This design was run with modified .lib files in place of the original ASAP7 PDK's. Gate delays, capacitances and power were changed (see the excerpt below), so these are not the results of the original ASAP7. The PDK's .lef, .gds and wire RC files are unchanged.

--- config.mk ---
export PLATFORM = asap7
export DESIGN_NAME = quad_wheel_emulator_flat
export DESIGN_NICKNAME = d
export VERILOG_FILES = /design/src/rtl/wheel_pkg.sv /design/src/rtl/quad_wheel_emulator_if.sv /design/src/rtl/us_tick_gen.sv /design/src/rtl/quad_wheel_emulator.sv /design/src/flat_wrapper.sv
export SDC_FILE = /design/constraint.sdc
export NUM_CORES = 1
export LEC_CHECK = 0
export ABC_CLOCK_PERIOD_IN_PS = 1110
export BUFFER_PORTS_ARGS = -buffer_cell BUFx2_ASAP7_75t_R
export CAP_MARGIN = 5
export CORE_MARGIN = 2.5
export CORE_UTILIZATION = 42
export CORNER = TC
export DETAILED_ROUTE_END_ITERATION = 6
export SLEW_MARGIN = 5
export SYNTH_ARGS = -nofsm -noshare
export SYNTH_HDL_FRONTEND = slang
export SYNTH_SLANG_ARGS = --single-unit
export TC_NLDM_LIB_FILES = /design/modified/asap7sc7p5t_AO_RVT_TT_nldm_211120.lib /design/modified/asap7sc7p5t_INVBUF_RVT_TT_nldm_220122.lib /design/modified/asap7sc7p5t_OA_RVT_TT_nldm_211120.lib /design/modified/asap7sc7p5t_SIMPLE_RVT_TT_nldm_211120.lib /design/modified/asap7sc7p5t_SEQ_RVT_TT_nldm_220123.lib
--- constraint.sdc ---
# times in ps, capacitances in fF
create_clock -name clk -period 1110 [get_ports clk]
set_input_delay 222 -clock clk [delete_from_list [all_inputs] [get_ports clk]]
set_output_delay 222 -clock clk [all_outputs]
set_load 5 [all_outputs]
--- src/rtl/wheel_pkg.sv ---
// Shared definitions for the wheel encoder emulator and the ext-sync decoder,
// so both ends agree on state encodings, phase stepping and direction.
package wheel_pkg;

    localparam int US_TICK_DIV = 100;

    typedef logic [1:0] state_t;
    localparam state_t ST_IDLE = 2'd0;
    localparam state_t ST_RUN  = 2'd1;
    localparam state_t ST_DONE = 2'd2;

    localparam logic DIR_FWD = 1'b1;
    localparam logic DIR_REV = 1'b0;

    // Phase advances by +1 (forward) or -1 mod 4 (reverse).
    localparam logic [1:0] Q_RESET    = 2'b00;
    localparam logic [1:0] Q_STEP_FWD = 2'd1;
    localparam logic [1:0] Q_STEP_REV = 2'd3;

    // Gray-coded channel pair {A, B} for a phase value.
    function automatic logic [1:0] phase_to_ab(input logic [1:0] q);
        return {q[1] ^ q[0], q[1]};
    endfunction

endpackage

--- src/rtl/quad_wheel_emulator_if.sv ---
// Control/status bundle between a host (master) and the wheel emulator (slave).
interface quad_wheel_emulator_if #(
    parameter int PERIOD_W = 16,
    parameter int COUNT_W  = 32
);
    logic                i_enable;
    logic                i_start;
    logic                i_dir;
    logic [PERIOD_W-1:0] i_period;
    logic [COUNT_W-1:0]  i_step_count;
    logic                i_pos_clr;
    logic                o_ch_a;
    logic                o_ch_b;
    logic                o_busy;
    logic                o_done;
    logic [COUNT_W-1:0]  o_position;

    modport master (
        output i_enable, i_start, i_dir, i_period, i_step_count, i_pos_clr,
        input  o_ch_a, o_ch_b, o_busy, o_done, o_position
    );

    modport slave (
        input  i_enable, i_start, i_dir, i_period, i_step_count, i_pos_clr,
        output o_ch_a, o_ch_b, o_busy, o_done, o_position
    );
endinterface

--- src/rtl/us_tick_gen.sv ---
// Free-running prescaler producing a one-cycle tick every DIV clocks,
// high while the count sits at zero.
module us_tick_gen #(
    parameter int DIV = 100
) (
    input  logic clk,
    input  logic rst_n,
    output logic tick
);
    localparam int W = (DIV > 1) ? $clog2(DIV) : 1;

    logic [W-1:0] cnt;

    always_ff @(posedge clk) begin
        if (!rst_n)
            cnt <= '0;
        else if (cnt == W'(DIV - 1))
            cnt <= '0;
        else
            cnt <= cnt + W'(1);
    end

    assign tick = (cnt == '0);

endmodule

--- src/rtl/quad_wheel_emulator.sv ---
// Quadrature A/B pulse generator emulating the track wheel encoder, with
// programmable step period, direction and count, plus emitted-position tracking.
module quad_wheel_emulator
    import wheel_pkg::*;
#(
    parameter int CLK_DIV  = US_TICK_DIV,
    parameter int PERIOD_W = 16,
    parameter int COUNT_W  = 32
) (
    input  logic                  clk,
    input  logic                  rst_n,
    quad_wheel_emulator_if.slave  bus
);
    logic                tick;
    state_t              state;
    logic [1:0]          q;
    logic [1:0]          q_next;
    logic                ch_a;
    logic                ch_b;
    logic                step;
    logic                lat_dir;
    logic [PERIOD_W-1:0] lat_period;
    logic [PERIOD_W-1:0] per_cnt;
    logic [COUNT_W-1:0]  lat_count;
    logic [COUNT_W-1:0]  emitted;
    logic [COUNT_W-1:0]  position;

    us_tick_gen #(.DIV(CLK_DIV)) u_tick (
        .clk   (clk),
        .rst_n (rst_n),
        .tick  (tick)
    );

    // A step fires on the tick that closes the latched period; an abort wins over it.
    always_comb begin
        step   = (state == ST_RUN) && bus.i_enable && tick
                 && (per_cnt == lat_period - PERIOD_W'(1));
        q_next = q + ((lat_dir == DIR_REV) ? Q_STEP_REV : Q_STEP_FWD);
    end

    always_ff @(posedge clk) begin
        if (!rst_n) begin
            state      <= ST_IDLE;
            lat_dir    <= DIR_FWD;
            lat_period <= PERIOD_W'(1);
            lat_count  <= '0;
            per_cnt    <= '0;
            emitted    <= '0;
        end else if (!bus.i_enable) begin
            state <= ST_IDLE;
        end else begin
            case (state)
                ST_IDLE: begin
                    if (bus.i_start) begin
                        state      <= ST_RUN;
                        lat_dir    <= bus.i_dir;
                        lat_period <= (bus.i_period == '0) ? PERIOD_W'(1) : bus.i_period;
                        lat_count  <= bus.i_step_count;
                        per_cnt    <= '0;
                        emitted    <= '0;
                    end
                end
                ST_RUN: begin
                    if (step) begin
                        per_cnt <= '0;
                        emitted <= emitted + COUNT_W'(1);
                        // A zero count means continuous; the emitted counter just wraps.
                        if (lat_count != '0 && emitted + COUNT_W'(1) == lat_count)
                            state <= ST_DONE;
                    end else if (tick) begin
                        per_cnt <= per_cnt + PERIOD_W'(1);
                    end
                end
                default: state <= ST_IDLE;
            endcase
        end
    end

    always_ff @(posedge clk) begin
        if (!rst_n) begin
            q    <= Q_RESET;
            ch_a <= 1'b0;
            ch_b <= 1'b0;
        end else if (step) begin
            q              <= q_next;
            {ch_a, ch_b}   <= phase_to_ab(q_next);
        end
    end

    // Clear outranks a coincident step, dropping that step's contribution.
    always_ff @(posedge clk) begin
        if (!rst_n)
            position <= '0;
        else if (bus.i_pos_clr)
            position <= '0;
        else if (step)
            position <= (lat_dir == DIR_FWD) ? position + COUNT_W'(1)
                                             : position - COUNT_W'(1);
    end

    assign bus.o_ch_a     = ch_a;
    assign bus.o_ch_b     = ch_b;
    assign bus.o_busy     = (state == ST_RUN);
    assign bus.o_done     = (state == ST_DONE);
    assign bus.o_position = position;

endmodule

--- src/flat_wrapper.sv ---
// flat-port wrapper written by rule: the top's interface ports become plain ports
module quad_wheel_emulator_flat import wheel_pkg::*;
#(
    parameter int CLK_DIV  = US_TICK_DIV,
    parameter int PERIOD_W = 16,
    parameter int COUNT_W  = 32
)
  (clk, rst_n, bus_i_enable, bus_i_start, bus_i_dir, bus_i_period, bus_i_step_count, bus_i_pos_clr, bus_o_ch_a, bus_o_ch_b, bus_o_busy, bus_o_done, bus_o_position);
  quad_wheel_emulator_if #(.PERIOD_W(PERIOD_W), .COUNT_W(COUNT_W)) bus_i ();
  input  logic clk;
  input  logic rst_n;
  input wire logic [$bits(bus_i.i_enable)-1:0] bus_i_enable;
  input wire logic [$bits(bus_i.i_start)-1:0] bus_i_start;
  input wire logic [$bits(bus_i.i_dir)-1:0] bus_i_dir;
  input wire logic [$bits(bus_i.i_period)-1:0] bus_i_period;
  input wire logic [$bits(bus_i.i_step_count)-1:0] bus_i_step_count;
  input wire logic [$bits(bus_i.i_pos_clr)-1:0] bus_i_pos_clr;
  output wire logic [$bits(bus_i.o_ch_a)-1:0] bus_o_ch_a;
  output wire logic [$bits(bus_i.o_ch_b)-1:0] bus_o_ch_b;
  output wire logic [$bits(bus_i.o_busy)-1:0] bus_o_busy;
  output wire logic [$bits(bus_i.o_done)-1:0] bus_o_done;
  output wire logic [$bits(bus_i.o_position)-1:0] bus_o_position;
  assign bus_i.i_enable = bus_i_enable;
  assign bus_i.i_start = bus_i_start;
  assign bus_i.i_dir = bus_i_dir;
  assign bus_i.i_period = bus_i_period;
  assign bus_i.i_step_count = bus_i_step_count;
  assign bus_i.i_pos_clr = bus_i_pos_clr;
  assign bus_o_ch_a = bus_i.o_ch_a;
  assign bus_o_ch_b = bus_i.o_ch_b;
  assign bus_o_busy = bus_i.o_busy;
  assign bus_o_done = bus_i.o_done;
  assign bus_o_position = bus_i.o_position;
  quad_wheel_emulator #(.CLK_DIV(CLK_DIV), .PERIOD_W(PERIOD_W), .COUNT_W(COUNT_W)) u_core (.clk(clk), .rst_n(rst_n), .bus(bus_i));
endmodule
--- asap7_excerpts/config.mk ---
# Excerpt of asap7/config.mk
# A value set with ?= is a default, which the design's own settings replace.
export DONT_USE_CELLS          = *x1p*_ASAP7* *xp*_ASAP7*
export DONT_USE_CELLS          += SDF* ICG*
export IO_PLACER_H             ?= M4
export IO_PLACER_V             ?= M5
export MIN_ROUTING_LAYER       ?= M2
export MIN_CLK_ROUTING_LAYER   ?= M4
export MAX_ROUTING_LAYER       ?= M7
--- asap7_excerpts/tech.lef ---
# Excerpt of asap7/lef/asap7_tech_1x_201209.lef
LAYER M2
  TYPE ROUTING ;
  DIRECTION HORIZONTAL ;
  WIDTH 0.018 ;
  PITCH 0.045 0.036 ;
END M2
LAYER M3
  TYPE ROUTING ;
  DIRECTION VERTICAL ;
  PITCH 0.036 ;
  WIDTH 0.018 ;
END M3
LAYER M4
  TYPE ROUTING ;
  DIRECTION HORIZONTAL ;
  PITCH 0.048 ;
  WIDTH 0.024 ;
END M4
LAYER M5
  TYPE ROUTING ;
  DIRECTION VERTICAL ;
  PITCH 0.048 ;
  WIDTH 0.024 ;
END M5
LAYER M6
  TYPE ROUTING ;
  DIRECTION HORIZONTAL ;
  PITCH 0.064 ;
  WIDTH 0.032 ;
END M6
LAYER M7
  TYPE ROUTING ;
  DIRECTION VERTICAL ;
  PITCH 0.064 ;
  WIDTH 0.032 ;
  TYPE ROUTING ;
  DIRECTION VERTICAL ;
END M7
# Excerpt of asap7/lef/asap7sc7p5t_28_R_1x_220121a.lef
SITE asap7sc7p5t
  CLASS CORE ;
  SIZE 0.054 BY 0.270 ;
END asap7sc7p5t
--- asap7_excerpts/setRC.tcl ---
# Excerpt of asap7/setRC.tcl
# Resistance in kohm and capacitance in fF, per um of wire. Final timing uses extracted values instead.
set_layer_rc -layer M2 -resistance 4.62311E-02 -capacitance 1.84542E-01
set_layer_rc -layer M3 -resistance 3.63251E-02 -capacitance 1.53955E-01
set_layer_rc -layer M4 -resistance 2.03083E-02 -capacitance 1.89434E-01
set_layer_rc -layer M5 -resistance 1.93005E-02 -capacitance 1.71593E-01
set_layer_rc -layer M6 -resistance 1.18619E-02 -capacitance 1.76146E-01
set_layer_rc -layer M7 -resistance 1.25311E-02 -capacitance 1.47030E-01
set_wire_rc -signal -resistance 3.23151E-02 -capacitance 1.73323E-01
set_wire_rc -clock -resistance 5.13971E-02 -capacitance 1.44549E-01
--- asap7_excerpts/modified/cells.lib ---
/* modified .lib (not the original values) */
/* An excerpt, not the whole library; the values are the modified ones that the flow read. Cells:
   for some kinds of gate, the type with the most instances after synthesis. Some cells of the worst
   setup path after synthesis are included. Delay tables are given for some arcs of that path, cut
   to the rows and columns near its slews and loads. Where several tables fit an arc's edges, the
   slowest sets its delay; tables that set no delay on this path are left out. The other tables are
   samples, cut to their first index points. Units and nominal conditions, the same in each file,
   are given once. Other cells, attributes and tables are omitted. */
/* /design/modified/asap7sc7p5t_AO_RVT_TT_nldm_211120.lib (modified) */
library (asap7sc7p5t_AO_RVT_TT_nldm_211120) {
  delay_model : table_lookup;
  capacitive_load_unit (1,ff);
  leakage_power_unit : "1pW";
  time_unit : "1ps";
  voltage_unit : "1V";
  nom_voltage : 0.7;
  lu_table_template (delay_template_7x7_x1) {
    variable_1 : input_net_transition;
    variable_2 : total_output_net_capacitance;
  }
  cell (AO21x1_ASAP7_75t_R) {
    area : 0.08748;
    leakage_power () {
      value : 129.826;
    }
    pin (Y) {
      direction : output;
      function : "(A1 * A2) + (B)";
    }
    pin (A1) {
      direction : input;
      capacitance : 0.539344;
    }
    pin (A2) {
      direction : input;
      capacitance : 0.552919;
    }
    pin (B) {
      direction : input;
      capacitance : 0.553615;
    }
  }
  cell (AO22x1_ASAP7_75t_R) {
    area : 0.13122;
    pin (Y) {
      direction : output;
      function : "(A1 * A2) + (B1 * B2)";
      timing () {
        related_pin : "B1";
        timing_sense : positive_unate;
        timing_type : combinational;
        when : "(!A1 * A2 * B2)";
        cell_rise (delay_template_7x7_x1) {
          index_1 ("10, 20, 40");
          index_2 ("1.44, 2.88");
          values ( \
            "48.6022, 60.7794", \
            "52.8677, 65.0198", \
            "60.1901, 72.5338" \
          );
        }
      }
    }
    pin (A1) {
      direction : input;
      capacitance : 0.362087;
    }
    pin (A2) {
      direction : input;
      capacitance : 0.396319;
    }
    pin (B1) {
      direction : input;
      capacitance : 0.385024;
    }
    pin (B2) {
      direction : input;
      capacitance : 0.410739;
    }
  }
}
/* /design/modified/asap7sc7p5t_INVBUF_RVT_TT_nldm_220122.lib (modified) */
library (asap7sc7p5t_INVBUF_RVT_TT_nldm_211120) {
  lu_table_template (delay_template_7x7_x1) {
    variable_1 : input_net_transition;
    variable_2 : total_output_net_capacitance;
  }
  cell (BUFx2_ASAP7_75t_R) {
    area : 0.0729;
    leakage_power () {
      value : 201.91;
    }
    pin (Y) {
      direction : output;
      function : "A";
      timing () {
        related_pin : "A";
        timing_sense : positive_unate;
        timing_type : combinational;
        cell_fall (delay_template_7x7_x1) {
          index_1 ("40, 80");
          index_2 ("5.76, 11.52");
          values ( \
            "67.735, 84.7409", \
            "84.1764, 101.366" \
          );
        }
      }
    }
    pin (A) {
      direction : input;
      capacitance : 0.635792;
    }
  }
  cell (INVx1_ASAP7_75t_R) {
    area : 0.04374;
    leakage_power () {
      value : 55.7631;
    }
    pin (Y) {
      direction : output;
      function : "!A";
      timing () {
        related_pin : "A";
        timing_sense : negative_unate;
        timing_type : combinational;
        cell_fall (delay_template_7x7_x1) {
          index_1 ("40, 80");
          index_2 ("1.44, 2.88, 5.76");
          values ( \
            "25.6645, 35.3998, 50.4706", \
            "34.1538, 47.8031, 67.8852" \
          );
        }
      }
    }
    pin (A) {
      direction : input;
      capacitance : 0.632327;
    }
  }
}
/* /design/modified/asap7sc7p5t_OA_RVT_TT_nldm_211120.lib (modified) */
library (asap7sc7p5t_OA_RVT_TT_nldm_211120) {
  lu_table_template (delay_template_7x7_x1) {
    variable_1 : input_net_transition;
    variable_2 : total_output_net_capacitance;
  }
  power_lut_template (power_template_7x7_x1) {
    variable_1 : input_transition_time;
    variable_2 : total_output_net_capacitance;
  }
  cell (OA21x2_ASAP7_75t_R) {
    area : 0.10206;
    leakage_power () {
      value : 227.612;
    }
    pin (Y) {
      direction : output;
      function : "(A1 * B) + (A2 * B)";
      internal_power () {
        related_pin : "B";
        when : "(!A1 * A2)";
        rise_power (power_template_7x7_x1) {
          index_1 ("5, 10, 20");
          index_2 ("1.44, 2.88, 5.76");
          values ( \
            "0.212824, 0.223108, 0.233543", \
            "0.208287, 0.218261, 0.228962", \
            "0.203159, 0.207777, 0.219399" \
          );
        }
      }
    }
    pin (A1) {
      direction : input;
      capacitance : 0.54359;
    }
    pin (A2) {
      direction : input;
      capacitance : 0.573193;
    }
    pin (B) {
      direction : input;
      capacitance : 0.561201;
    }
  }
  cell (OA222x2_ASAP7_75t_R) {
    area : 0.17496;
    pin (Y) {
      direction : output;
      function : "(A1 * B1 * C1) + (A1 * B1 * C2) + (A1 * B2 * C1) + (A1 * B2 * C2) + (A2 * B1 * C1) + (A2 * B1 * C2) + (A2 * B2 * C1) + (A2 * B2 * C2)";
      timing () {
        related_pin : "A2";
        timing_sense : positive_unate;
        timing_type : combinational;
        when : "(!A1 * !B1 * B2 * !C1 * C2)";
        cell_rise (delay_template_7x7_x1) {
          index_1 ("40, 80, 160");
          index_2 ("1.44, 2.88");
          values ( \
            "50.8338, 56.0145", \
            "62.7475, 68.0738", \
            "79.4394, 84.9317" \
          );
        }
      }
    }
    pin (A1) {
      direction : input;
      capacitance : 0.57729;
    }
    pin (A2) {
      direction : input;
      capacitance : 0.534521;
    }
    pin (B1) {
      direction : input;
      capacitance : 0.533705;
    }
    pin (B2) {
      direction : input;
      capacitance : 0.488934;
    }
    pin (C1) {
      direction : input;
      capacitance : 0.537512;
    }
    pin (C2) {
      direction : input;
      capacitance : 0.504883;
    }
  }
}
/* /design/modified/asap7sc7p5t_SIMPLE_RVT_TT_nldm_211120.lib (modified) */
library (asap7sc7p5t_SIMPLE_RVT_TT_nldm_211120) {
  lu_table_template (delay_template_7x7_x1) {
    variable_1 : input_net_transition;
    variable_2 : total_output_net_capacitance;
  }
  power_lut_template (power_template_7x7_x1) {
    variable_1 : input_transition_time;
    variable_2 : total_output_net_capacitance;
  }
  cell (AND3x1_ASAP7_75t_R) {
    area : 0.08748;
    leakage_power () {
      value : 94.7144;
    }
    pin (Y) {
      direction : output;
      function : "(A * B * C)";
    }
    pin (A) {
      direction : input;
      capacitance : 0.666423;
    }
    pin (B) {
      direction : input;
      capacitance : 0.624907;
    }
    pin (C) {
      direction : input;
      capacitance : 0.624088;
    }
  }
  cell (AND4x1_ASAP7_75t_R) {
    area : 0.10206;
    pin (Y) {
      direction : output;
      function : "(A * B * C * D)";
      timing () {
        related_pin : "B";
        timing_sense : positive_unate;
        timing_type : combinational;
        cell_rise (delay_template_7x7_x1) {
          index_1 ("20, 40");
          index_2 ("1.44, 2.88");
          values ( \
            "54.502, 65.2386", \
            "61.337, 71.8983" \
          );
        }
      }
    }
    pin (A) {
      direction : input;
      capacitance : 0.671921;
    }
    pin (B) {
      direction : input;
      capacitance : 0.624349;
    }
    pin (C) {
      direction : input;
      capacitance : 0.620714;
    }
    pin (D) {
      direction : input;
      capacitance : 0.64159;
    }
  }
  cell (FAx1_ASAP7_75t_R) {
    area : 0.20412;
    leakage_power () {
      value : 195.214;
    }
    pin (CON) {
      direction : output;
      function : "(!A * !B) + (!A * !CI) + (!B * !CI)";
      timing () {
        related_pin : "CI";
        timing_sense : negative_unate;
        timing_type : combinational;
        when : "(!A * B)";
        cell_rise (delay_template_7x7_x1) {
          index_1 ("20, 40, 80");
          index_2 ("2.88, 5.76");
          values ( \
            "42.8216, 66.9846", \
            "49.8245, 73.8348", \
            "63.8372, 88.065" \
          );
        }
      }
    }
    pin (SN) {
      direction : output;
      function : "(A * B * !CI) + (A * !B * CI) + (!A * B * CI) + (!A * !B * !CI)";
    }
    pin (A) {
      direction : input;
      capacitance : 1.64426;
    }
    pin (B) {
      direction : input;
      capacitance : 1.79704;
    }
    pin (CI) {
      direction : input;
      capacitance : 1.34501;
    }
  }
  cell (NAND2x1_ASAP7_75t_R) {
    area : 0.08748;
    leakage_power () {
      value : 83.0243;
    }
    pin (Y) {
      direction : output;
      function : "(!A) + (!B)";
      timing () {
        related_pin : "A";
        timing_sense : negative_unate;
        timing_type : combinational;
        cell_rise (delay_template_7x7_x1) {
          index_1 ("5, 10");
          index_2 ("0.72, 1.44, 2.88");
          values ( \
            "12.5563, 16.143, 23.1386", \
            "14.6319, 18.3363, 25.3086" \
          );
        }
      }
    }
    pin (A) {
      direction : input;
      capacitance : 1.12881;
    }
    pin (B) {
      direction : input;
      capacitance : 1.12898;
    }
  }
  cell (NOR2x1_ASAP7_75t_R) {
    area : 0.08748;
    leakage_power () {
      value : 69.7534;
    }
    pin (Y) {
      direction : output;
      function : "(!A * !B)";
      timing () {
        related_pin : "A";
        timing_sense : negative_unate;
        timing_type : combinational;
        cell_rise (delay_template_7x7_x1) {
          index_1 ("5, 10, 20");
          index_2 ("0.72, 1.44");
          values ( \
            "10.0658, 13.1087", \
            "11.6966, 14.7635", \
            "14.2857, 17.6984" \
          );
        }
      }
    }
    pin (A) {
      direction : input;
      capacitance : 0.901224;
    }
    pin (B) {
      direction : input;
      capacitance : 0.915462;
    }
  }
  cell (OR3x1_ASAP7_75t_R) {
    area : 0.08748;
    leakage_power () {
      value : 138.301;
    }
    pin (Y) {
      direction : output;
      function : "(A) + (B) + (C)";
      timing () {
        related_pin : "A";
        timing_sense : positive_unate;
        timing_type : combinational;
        cell_rise (delay_template_7x7_x1) {
          index_1 ("5, 10");
          index_2 ("0.72, 1.44");
          values ( \
            "17.5622, 21.6018", \
            "19.7741, 23.8061" \
          );
        }
      }
    }
    pin (A) {
      direction : input;
      capacitance : 0.449547;
    }
    pin (B) {
      direction : input;
      capacitance : 0.420327;
    }
    pin (C) {
      direction : input;
      capacitance : 0.420544;
    }
  }
  cell (XNOR2x2_ASAP7_75t_R) {
    area : 0.16038;
    leakage_power () {
      value : 293.306;
    }
    pin (Y) {
      direction : output;
      function : "(A * B) + (!A * !B)";
      timing () {
        related_pin : "A";
        timing_sense : positive_unate;
        timing_type : combinational;
        when : "B";
        cell_rise (delay_template_7x7_x1) {
          index_1 ("5, 10, 20");
          index_2 ("1.44, 2.88, 5.76");
          values ( \
            "30.388, 35.5164, 44.3235", \
            "31.9902, 37.1179, 45.9268", \
            "35.1099, 40.2206, 48.9967" \
          );
        }
      }
      internal_power () {
        related_pin : "B";
        when : "!A";
        rise_power (power_template_7x7_x1) {
          index_1 ("5, 10");
          index_2 ("1.44, 2.88, 5.76");
          values ( \
            "0.455413, 0.462702, 0.469865", \
            "0.451731, 0.458718, 0.465618" \
          );
        }
      }
    }
    pin (A) {
      direction : input;
      capacitance : 1.11855;
    }
    pin (B) {
      direction : input;
      capacitance : 1.0814;
    }
  }
}
/* /design/modified/asap7sc7p5t_SEQ_RVT_TT_nldm_220123.lib (modified) */
library (asap7sc7p5t_SEQ_RVT_TT_nldm_220123) {
  lu_table_template (delay_template_7x7) {
    variable_1 : input_net_transition;
    variable_2 : total_output_net_capacitance;
  }
  power_lut_template (passive_power_template_7x1) {
    variable_1 : input_transition_time;
  }
  cell (DFFHQNx1_ASAP7_75t_R) {
    area : 0.2916;
    leakage_power () {
      value : 218.25;
    }
    pin (QN) {
      direction : output;
      function : "IQN";
      timing () {
        related_pin : "CLK";
        timing_sense : non_unate;
        timing_type : rising_edge;
        cell_rise (delay_template_7x7) {
          index_1 ("5, 10");
          index_2 ("0.72, 1.44");
          values ( \
            "57.6693, 63.663", \
            "59.7919, 65.7923" \
          );
        }
      }
    }
    pin (CLK) {
      direction : input;
      capacitance : 0.370294;
      internal_power () {
        when : "(!D * !QN)";
        fall_power (passive_power_template_7x1) {
          index_1 ("5, 10");
          values ( \
            "0.539407, 0.536181" \
          );
        }
      }
    }
    pin (D) {
      direction : input;
      capacitance : 0.435881;
    }
    ff (IQN,IQNN) {
      clocked_on : "CLK";
      next_state : "!D";
    }
  }
}
(results with the modified .lib)
* Use of the excerpt's cells after synthesis
** Instances and area
- DFFHQNx1 :: number 141, total area 41.116 µm²
- AND3x1 :: number 92, total area 8.048 µm²
- INVx1 :: number 92, total area 4.024 µm²
- OA21x2 :: number 82, total area 8.369 µm²
- NAND2x1 :: number 77, total area 6.736 µm²
- XNOR2x2 :: number 65, total area 10.425 µm²
- BUFx2 :: number 63, total area 4.593 µm²
- AND4x1 :: number 45, total area 4.593 µm²
- NOR2x1 :: number 45, total area 3.937 µm²
- OR3x1 :: number 43, total area 3.762 µm²
- AO21x1 :: number 40, total area 3.499 µm²
- AO22x1 :: number 4, total area 0.525 µm²
- FAx1 :: number 1, total area 0.204 µm²
- OA222x2 :: number 1, total area 0.175 µm²
- other types (27) :: number 323, total area 37.966 µm²
- all cells :: number 1114, total area 137.971 µm²

* Slew, load and delay along the worst setup path after synthesis
No wires, ideal clock.
** Start of the path
- Path kind :: register to register
- Clock arrival at the launching flip-flop :: 0.0 ps
** Arcs
- DFFHQNx1 :: arc CLK to QN, edges rise to rise, slew at the input 0.0 ps, load 0.64 fF, arc delay 54.8 ps, output arrival 54.8 ps
- BUFx2 :: arc A to Y, edges rise to rise, slew at the input 21.0 ps, load 6.31 fF, arc delay 57.6 ps, output arrival 112.5 ps
- INVx1 :: arc A to Y, edges rise to fall, slew at the input 54.9 ps, load 2.72 fF, arc delay 38.7 ps, output arrival 151.2 ps
- BUFx2 :: arc A to Y, edges fall to fall, slew at the input 43.7 ps, load 6.72 fF, arc delay 72.1 ps, output arrival 223.3 ps
- BUFx2 :: arc A to Y, edges fall to fall, slew at the input 48.0 ps, load 6.47 fF, arc delay 73.1 ps, output arrival 296.4 ps
- BUFx2 :: arc A to Y, edges fall to fall, slew at the input 46.9 ps, load 8.41 fF, arc delay 78.4 ps, output arrival 374.8 ps
- FAx1 :: arc CI to CON, edges fall to rise, slew at the input 57.7 ps, load 3.83 fF, arc delay 64.0 ps, output arrival 438.8 ps
- AO32x1 :: arc A1 to Y, edges rise to rise, slew at the input 95.8 ps, load 0.39 fF, arc delay 74.8 ps, output arrival 513.5 ps
- AO22x1 :: arc B1 to Y, edges rise to rise, slew at the input 24.1 ps, load 2.20 fF, arc delay 60.8 ps, output arrival 574.4 ps
- OA21x2 :: arc B to Y, edges rise to rise, slew at the input 50.8 ps, load 3.73 fF, arc delay 42.8 ps, output arrival 617.2 ps
- AND4x1 :: arc B to Y, edges rise to rise, slew at the input 26.8 ps, load 2.47 fF, arc delay 64.5 ps, output arrival 681.7 ps
- OA222x2 :: arc A2 to Y, edges rise to rise, slew at the input 46.0 ps, load 0.39 fF, arc delay 48.8 ps, output arrival 730.5 ps
- AO22x1 :: arc B1 to Y, edges rise to rise, slew at the input 13.7 ps, load 1.56 fF, arc delay 51.2 ps, output arrival 781.6 ps
- AND3x1 :: arc C to Y, edges rise to rise, slew at the input 40.4 ps, load 0.57 fF, arc delay 43.4 ps, output arrival 825.1 ps
- OA21x2 :: arc A2 to Y, edges rise to rise, slew at the input 20.1 ps, load 0.44 fF, arc delay 26.4 ps, output arrival 851.4 ps
** At the end point
- Arrival time :: 851.4 ps
- Required time :: 1085.3 ps
- Setup slack :: 233.9 ps

(results with the modified .lib)
==> metrics.yaml <==
drc_errors: 0
p_int_mw: 0.246
p_clk_share_pct: 40.5
ys_seq_area_share_pct: 29.8
cp-start-kind: "register"
synth-seq-cells: 141
routedWlPerCell_microns: 2.35
holdWs_ps: 90.0
drtPass1Iterations: 4
p_per_area_nw_per_um2: 2230
wl_m3_mm: 1.38
slowest_stage: "BUFx3"
path_common_cell: "INVx1"
yosys-top-cells-area: "DFFHQNx1 30%, XNOR2x2 7.6%, OA21x2 6.1%"
clock-sinks: 141
hpwl_mm: 2.20
fin_nets: 1208
slew_headroom_pct: 21.4
hold_viol: 0
clock_latency_ps: 173
cts_resized: 0
grt_pass1_vias: 8697
crit_buf_inv: 4
coreArea_sq_um: 321
sw_frac_of_total_pct: 25.4
die_h_microns: 23.1
worstPathRequired_ps: 888
hp-class: "in -> reg"
cts_setup_buffers: 0
worstSetupPathType: "reg -> out"
grt_pass1_wl_mm: 4.66
critical_path_depth: 5
cts_root_buffer: "BUFx4"
wl_m2_mm: 1.35
skew_ps: 10.8
gp_congestion: 0.544
num-fill-cells: 1648
power_switching_mw: 0.0838
path_clk_slew_ps: 30
synth_flop_cell: "DFFHQNx1"
reg2regPathDepth: 10
grt_usage_pct: 6.72
period_minus_slack_ps: 879
rsz0062_at_grt: "no"
pin_count: 90
yosysTopAreaCell: "DFFHQNx1"
fmax_ghz: 1.14
drt_iter0_drc: 219
r2r_setup_slack_ps: 235
syn_nets: 1169
min_period_over_period_pct: 79.2
rows: 66
cts-hold-fix-buffers: 0
cts.path.max_buffers: 2
synth_common_cells: "141 x DFFHQNx1, 92 x AND3x1, 92 x INVx1"
synth.most_common_cell: "DFFHQNx1"
avgSynthCellArea_sq_um: 0.124
crit_path_max_incr_delay_ps: 99
die-area_sq_um: 535
areaGrowthSynthToFinish_pct: 7.43
yosys_warnings: 1
ir_drop_mv: 0.991
via_per_inst: 7.79
ctsHtreeMaxLevel: 4
leakagePower_nw: 164
vias: 10100
cp.arrival_ps: 657
comb_power_share_pct: 13.7
die_w_microns: 23.1
cp_max_fo: 22
r2r_end: "u_core.bus.o_position[28]"
grt_max_degree: 72
wl_m4_microns: 258
p_seq_share_pct: 45.9
tightest_slew_ps: 251
drv_slew: 0
port_buffers: 89
numCtsBuffers: 17
tns_ps: 0
power_mw: 0.330
ys_async_sr_fraction_pct: 0
run_status: "finished, final reports clean"
cap_violations: 0
synthCells: 1114
cp-endpoint: "bus_o_busy"
yosysUniqueCellTypes: 41
wl_mm: 3.05
setup-violations-final: 0
diodes: 0
yosysTopAreaCellShare_pct: 29.8
ant_nets: 0
overflow: 0
initial_core_util_pct: 42.9
r2r-start: "u_core.lat_dir"
layout-drive-gt1-share_pct: 38.2
crit_family: "buffers and inverters"
cp-startpoint: "u_core.state[0]"
cts_tree: "built"
path_cells: "INVx1 > NAND2x1 > INVx1 > BUFx3 > BUFx2"
synth_area_sq_um: 138
crit_path_end_kind: "output port"
## state kept, by name (all words and copies together), names as in the netlist
register and count:
u_core.bus.o_ch_a 1, u_core.bus.o_ch_b 1, u_core.bus.o_position 32, u_core.emitted 32, u_core.lat_count 32, u_core.lat_dir 1
u_core.lat_period 16, u_core.per_cnt 16, u_core.q 1, u_core.state 2, u_core.u_tick.cnt 7
## area by class of cell
type | count | area (sq um) | area share (%)
Clock buffer | 23 | 4.30 | 2.90
Clock inverter | 7 | 0.496 | 0.334
Inverter | 92 | 4.04 | 2.72
Multi-Input combinational cell | 807 | 87.2 | 58.8
Sequential cell | 141 | 41.1 | 27.7
Tap cell | 132 | 3.85 | 2.60
Timing Repair Buffer | 94 | 7.25 | 4.89
## per-layer routing
layer | part of all wire (%) | global-route usage (%) | vias to the layer above
M7 | 0 | 0 | -
M2 | 44 | 16.6 | 5570
M4 | 8.5 | 2.57 | 66
M1 | - | - | 4022
M5 | 2.0 | 1.50 | 0
M3 | 45 | 12.1 | 435
M6 | 0 | 0 | 0
## power groups by stage
stage | Combinational, mW | Clock [mW] | Sequential (mW)
after floorplan | 0.0393 | 0 | 0.156
after global placement | 0.0449 | 0 | 0.158
after detailed placement | 0.0450 | 0 | 0.157
after CTS | 0.0452 | 0.135 | 0.151
after global routing | 0.0474 | 0.140 | 0.152
final | 0.0450 | 0.133 | 0.151
## logic make-up after synthesis
logic type               share of synthesized area [%]
AO/OA/AOI/OAI                                     19.9
XOR/XNOR                                          11.3
adder cells (fa/ha/maj)                          0.148
buffers and inverters                             7.03
flip-flops                                        29.8
AND/OR/NAND/NOR                                   31.9
## stage by stage
stage,utilization [%],cells,worst slack (ps),cell area (sq um)
after global routing,46.1,1296,197,148
after floorplan,-,1114,234,138
after detailed placement,44.5,1265,244,143
final,46.1,1296,231,148
after CTS,46.0,1295,224,148
after global placement,44.5,1265,251,143
## worst min-delay path by stage
stage	from	end	slack, ps	depth (start not counted)
after floorplan	u_core.u_tick.cnt[4]	u_core.u_tick.cnt[4]	90	2
after global placement	u_core.u_tick.cnt[4]	u_core.u_tick.cnt[4]	92	2
after detailed placement	u_core.u_tick.cnt[4]	u_core.u_tick.cnt[4]	93	2
after CTS	bus_i_step_count[3]	u_core.lat_count[3]	83	2
after global routing	bus_i_step_count[10]	u_core.lat_count[10]	76	2
final	bus_i_step_count[5]	u_core.lat_count[5]	90	2
## placed cells by master (no fill, tap or decap), types with 25 or more instances in the layout
master / count
AND2x2: 48
AND3x1: 92
AND4x1: 45
AO21x1: 40
AOI21x1: 26
BUFx2: 88
DFFHQNx1: 140
INVx1: 93
NAND2x1: 77
NOR2x1: 45
OA211x2: 63
OA21x2: 82
OR2x2: 25
OR3x1: 43
OR4x1: 31
XNOR2x2: 65
XOR2x2: 30
(Power assumes the default switching activity.)
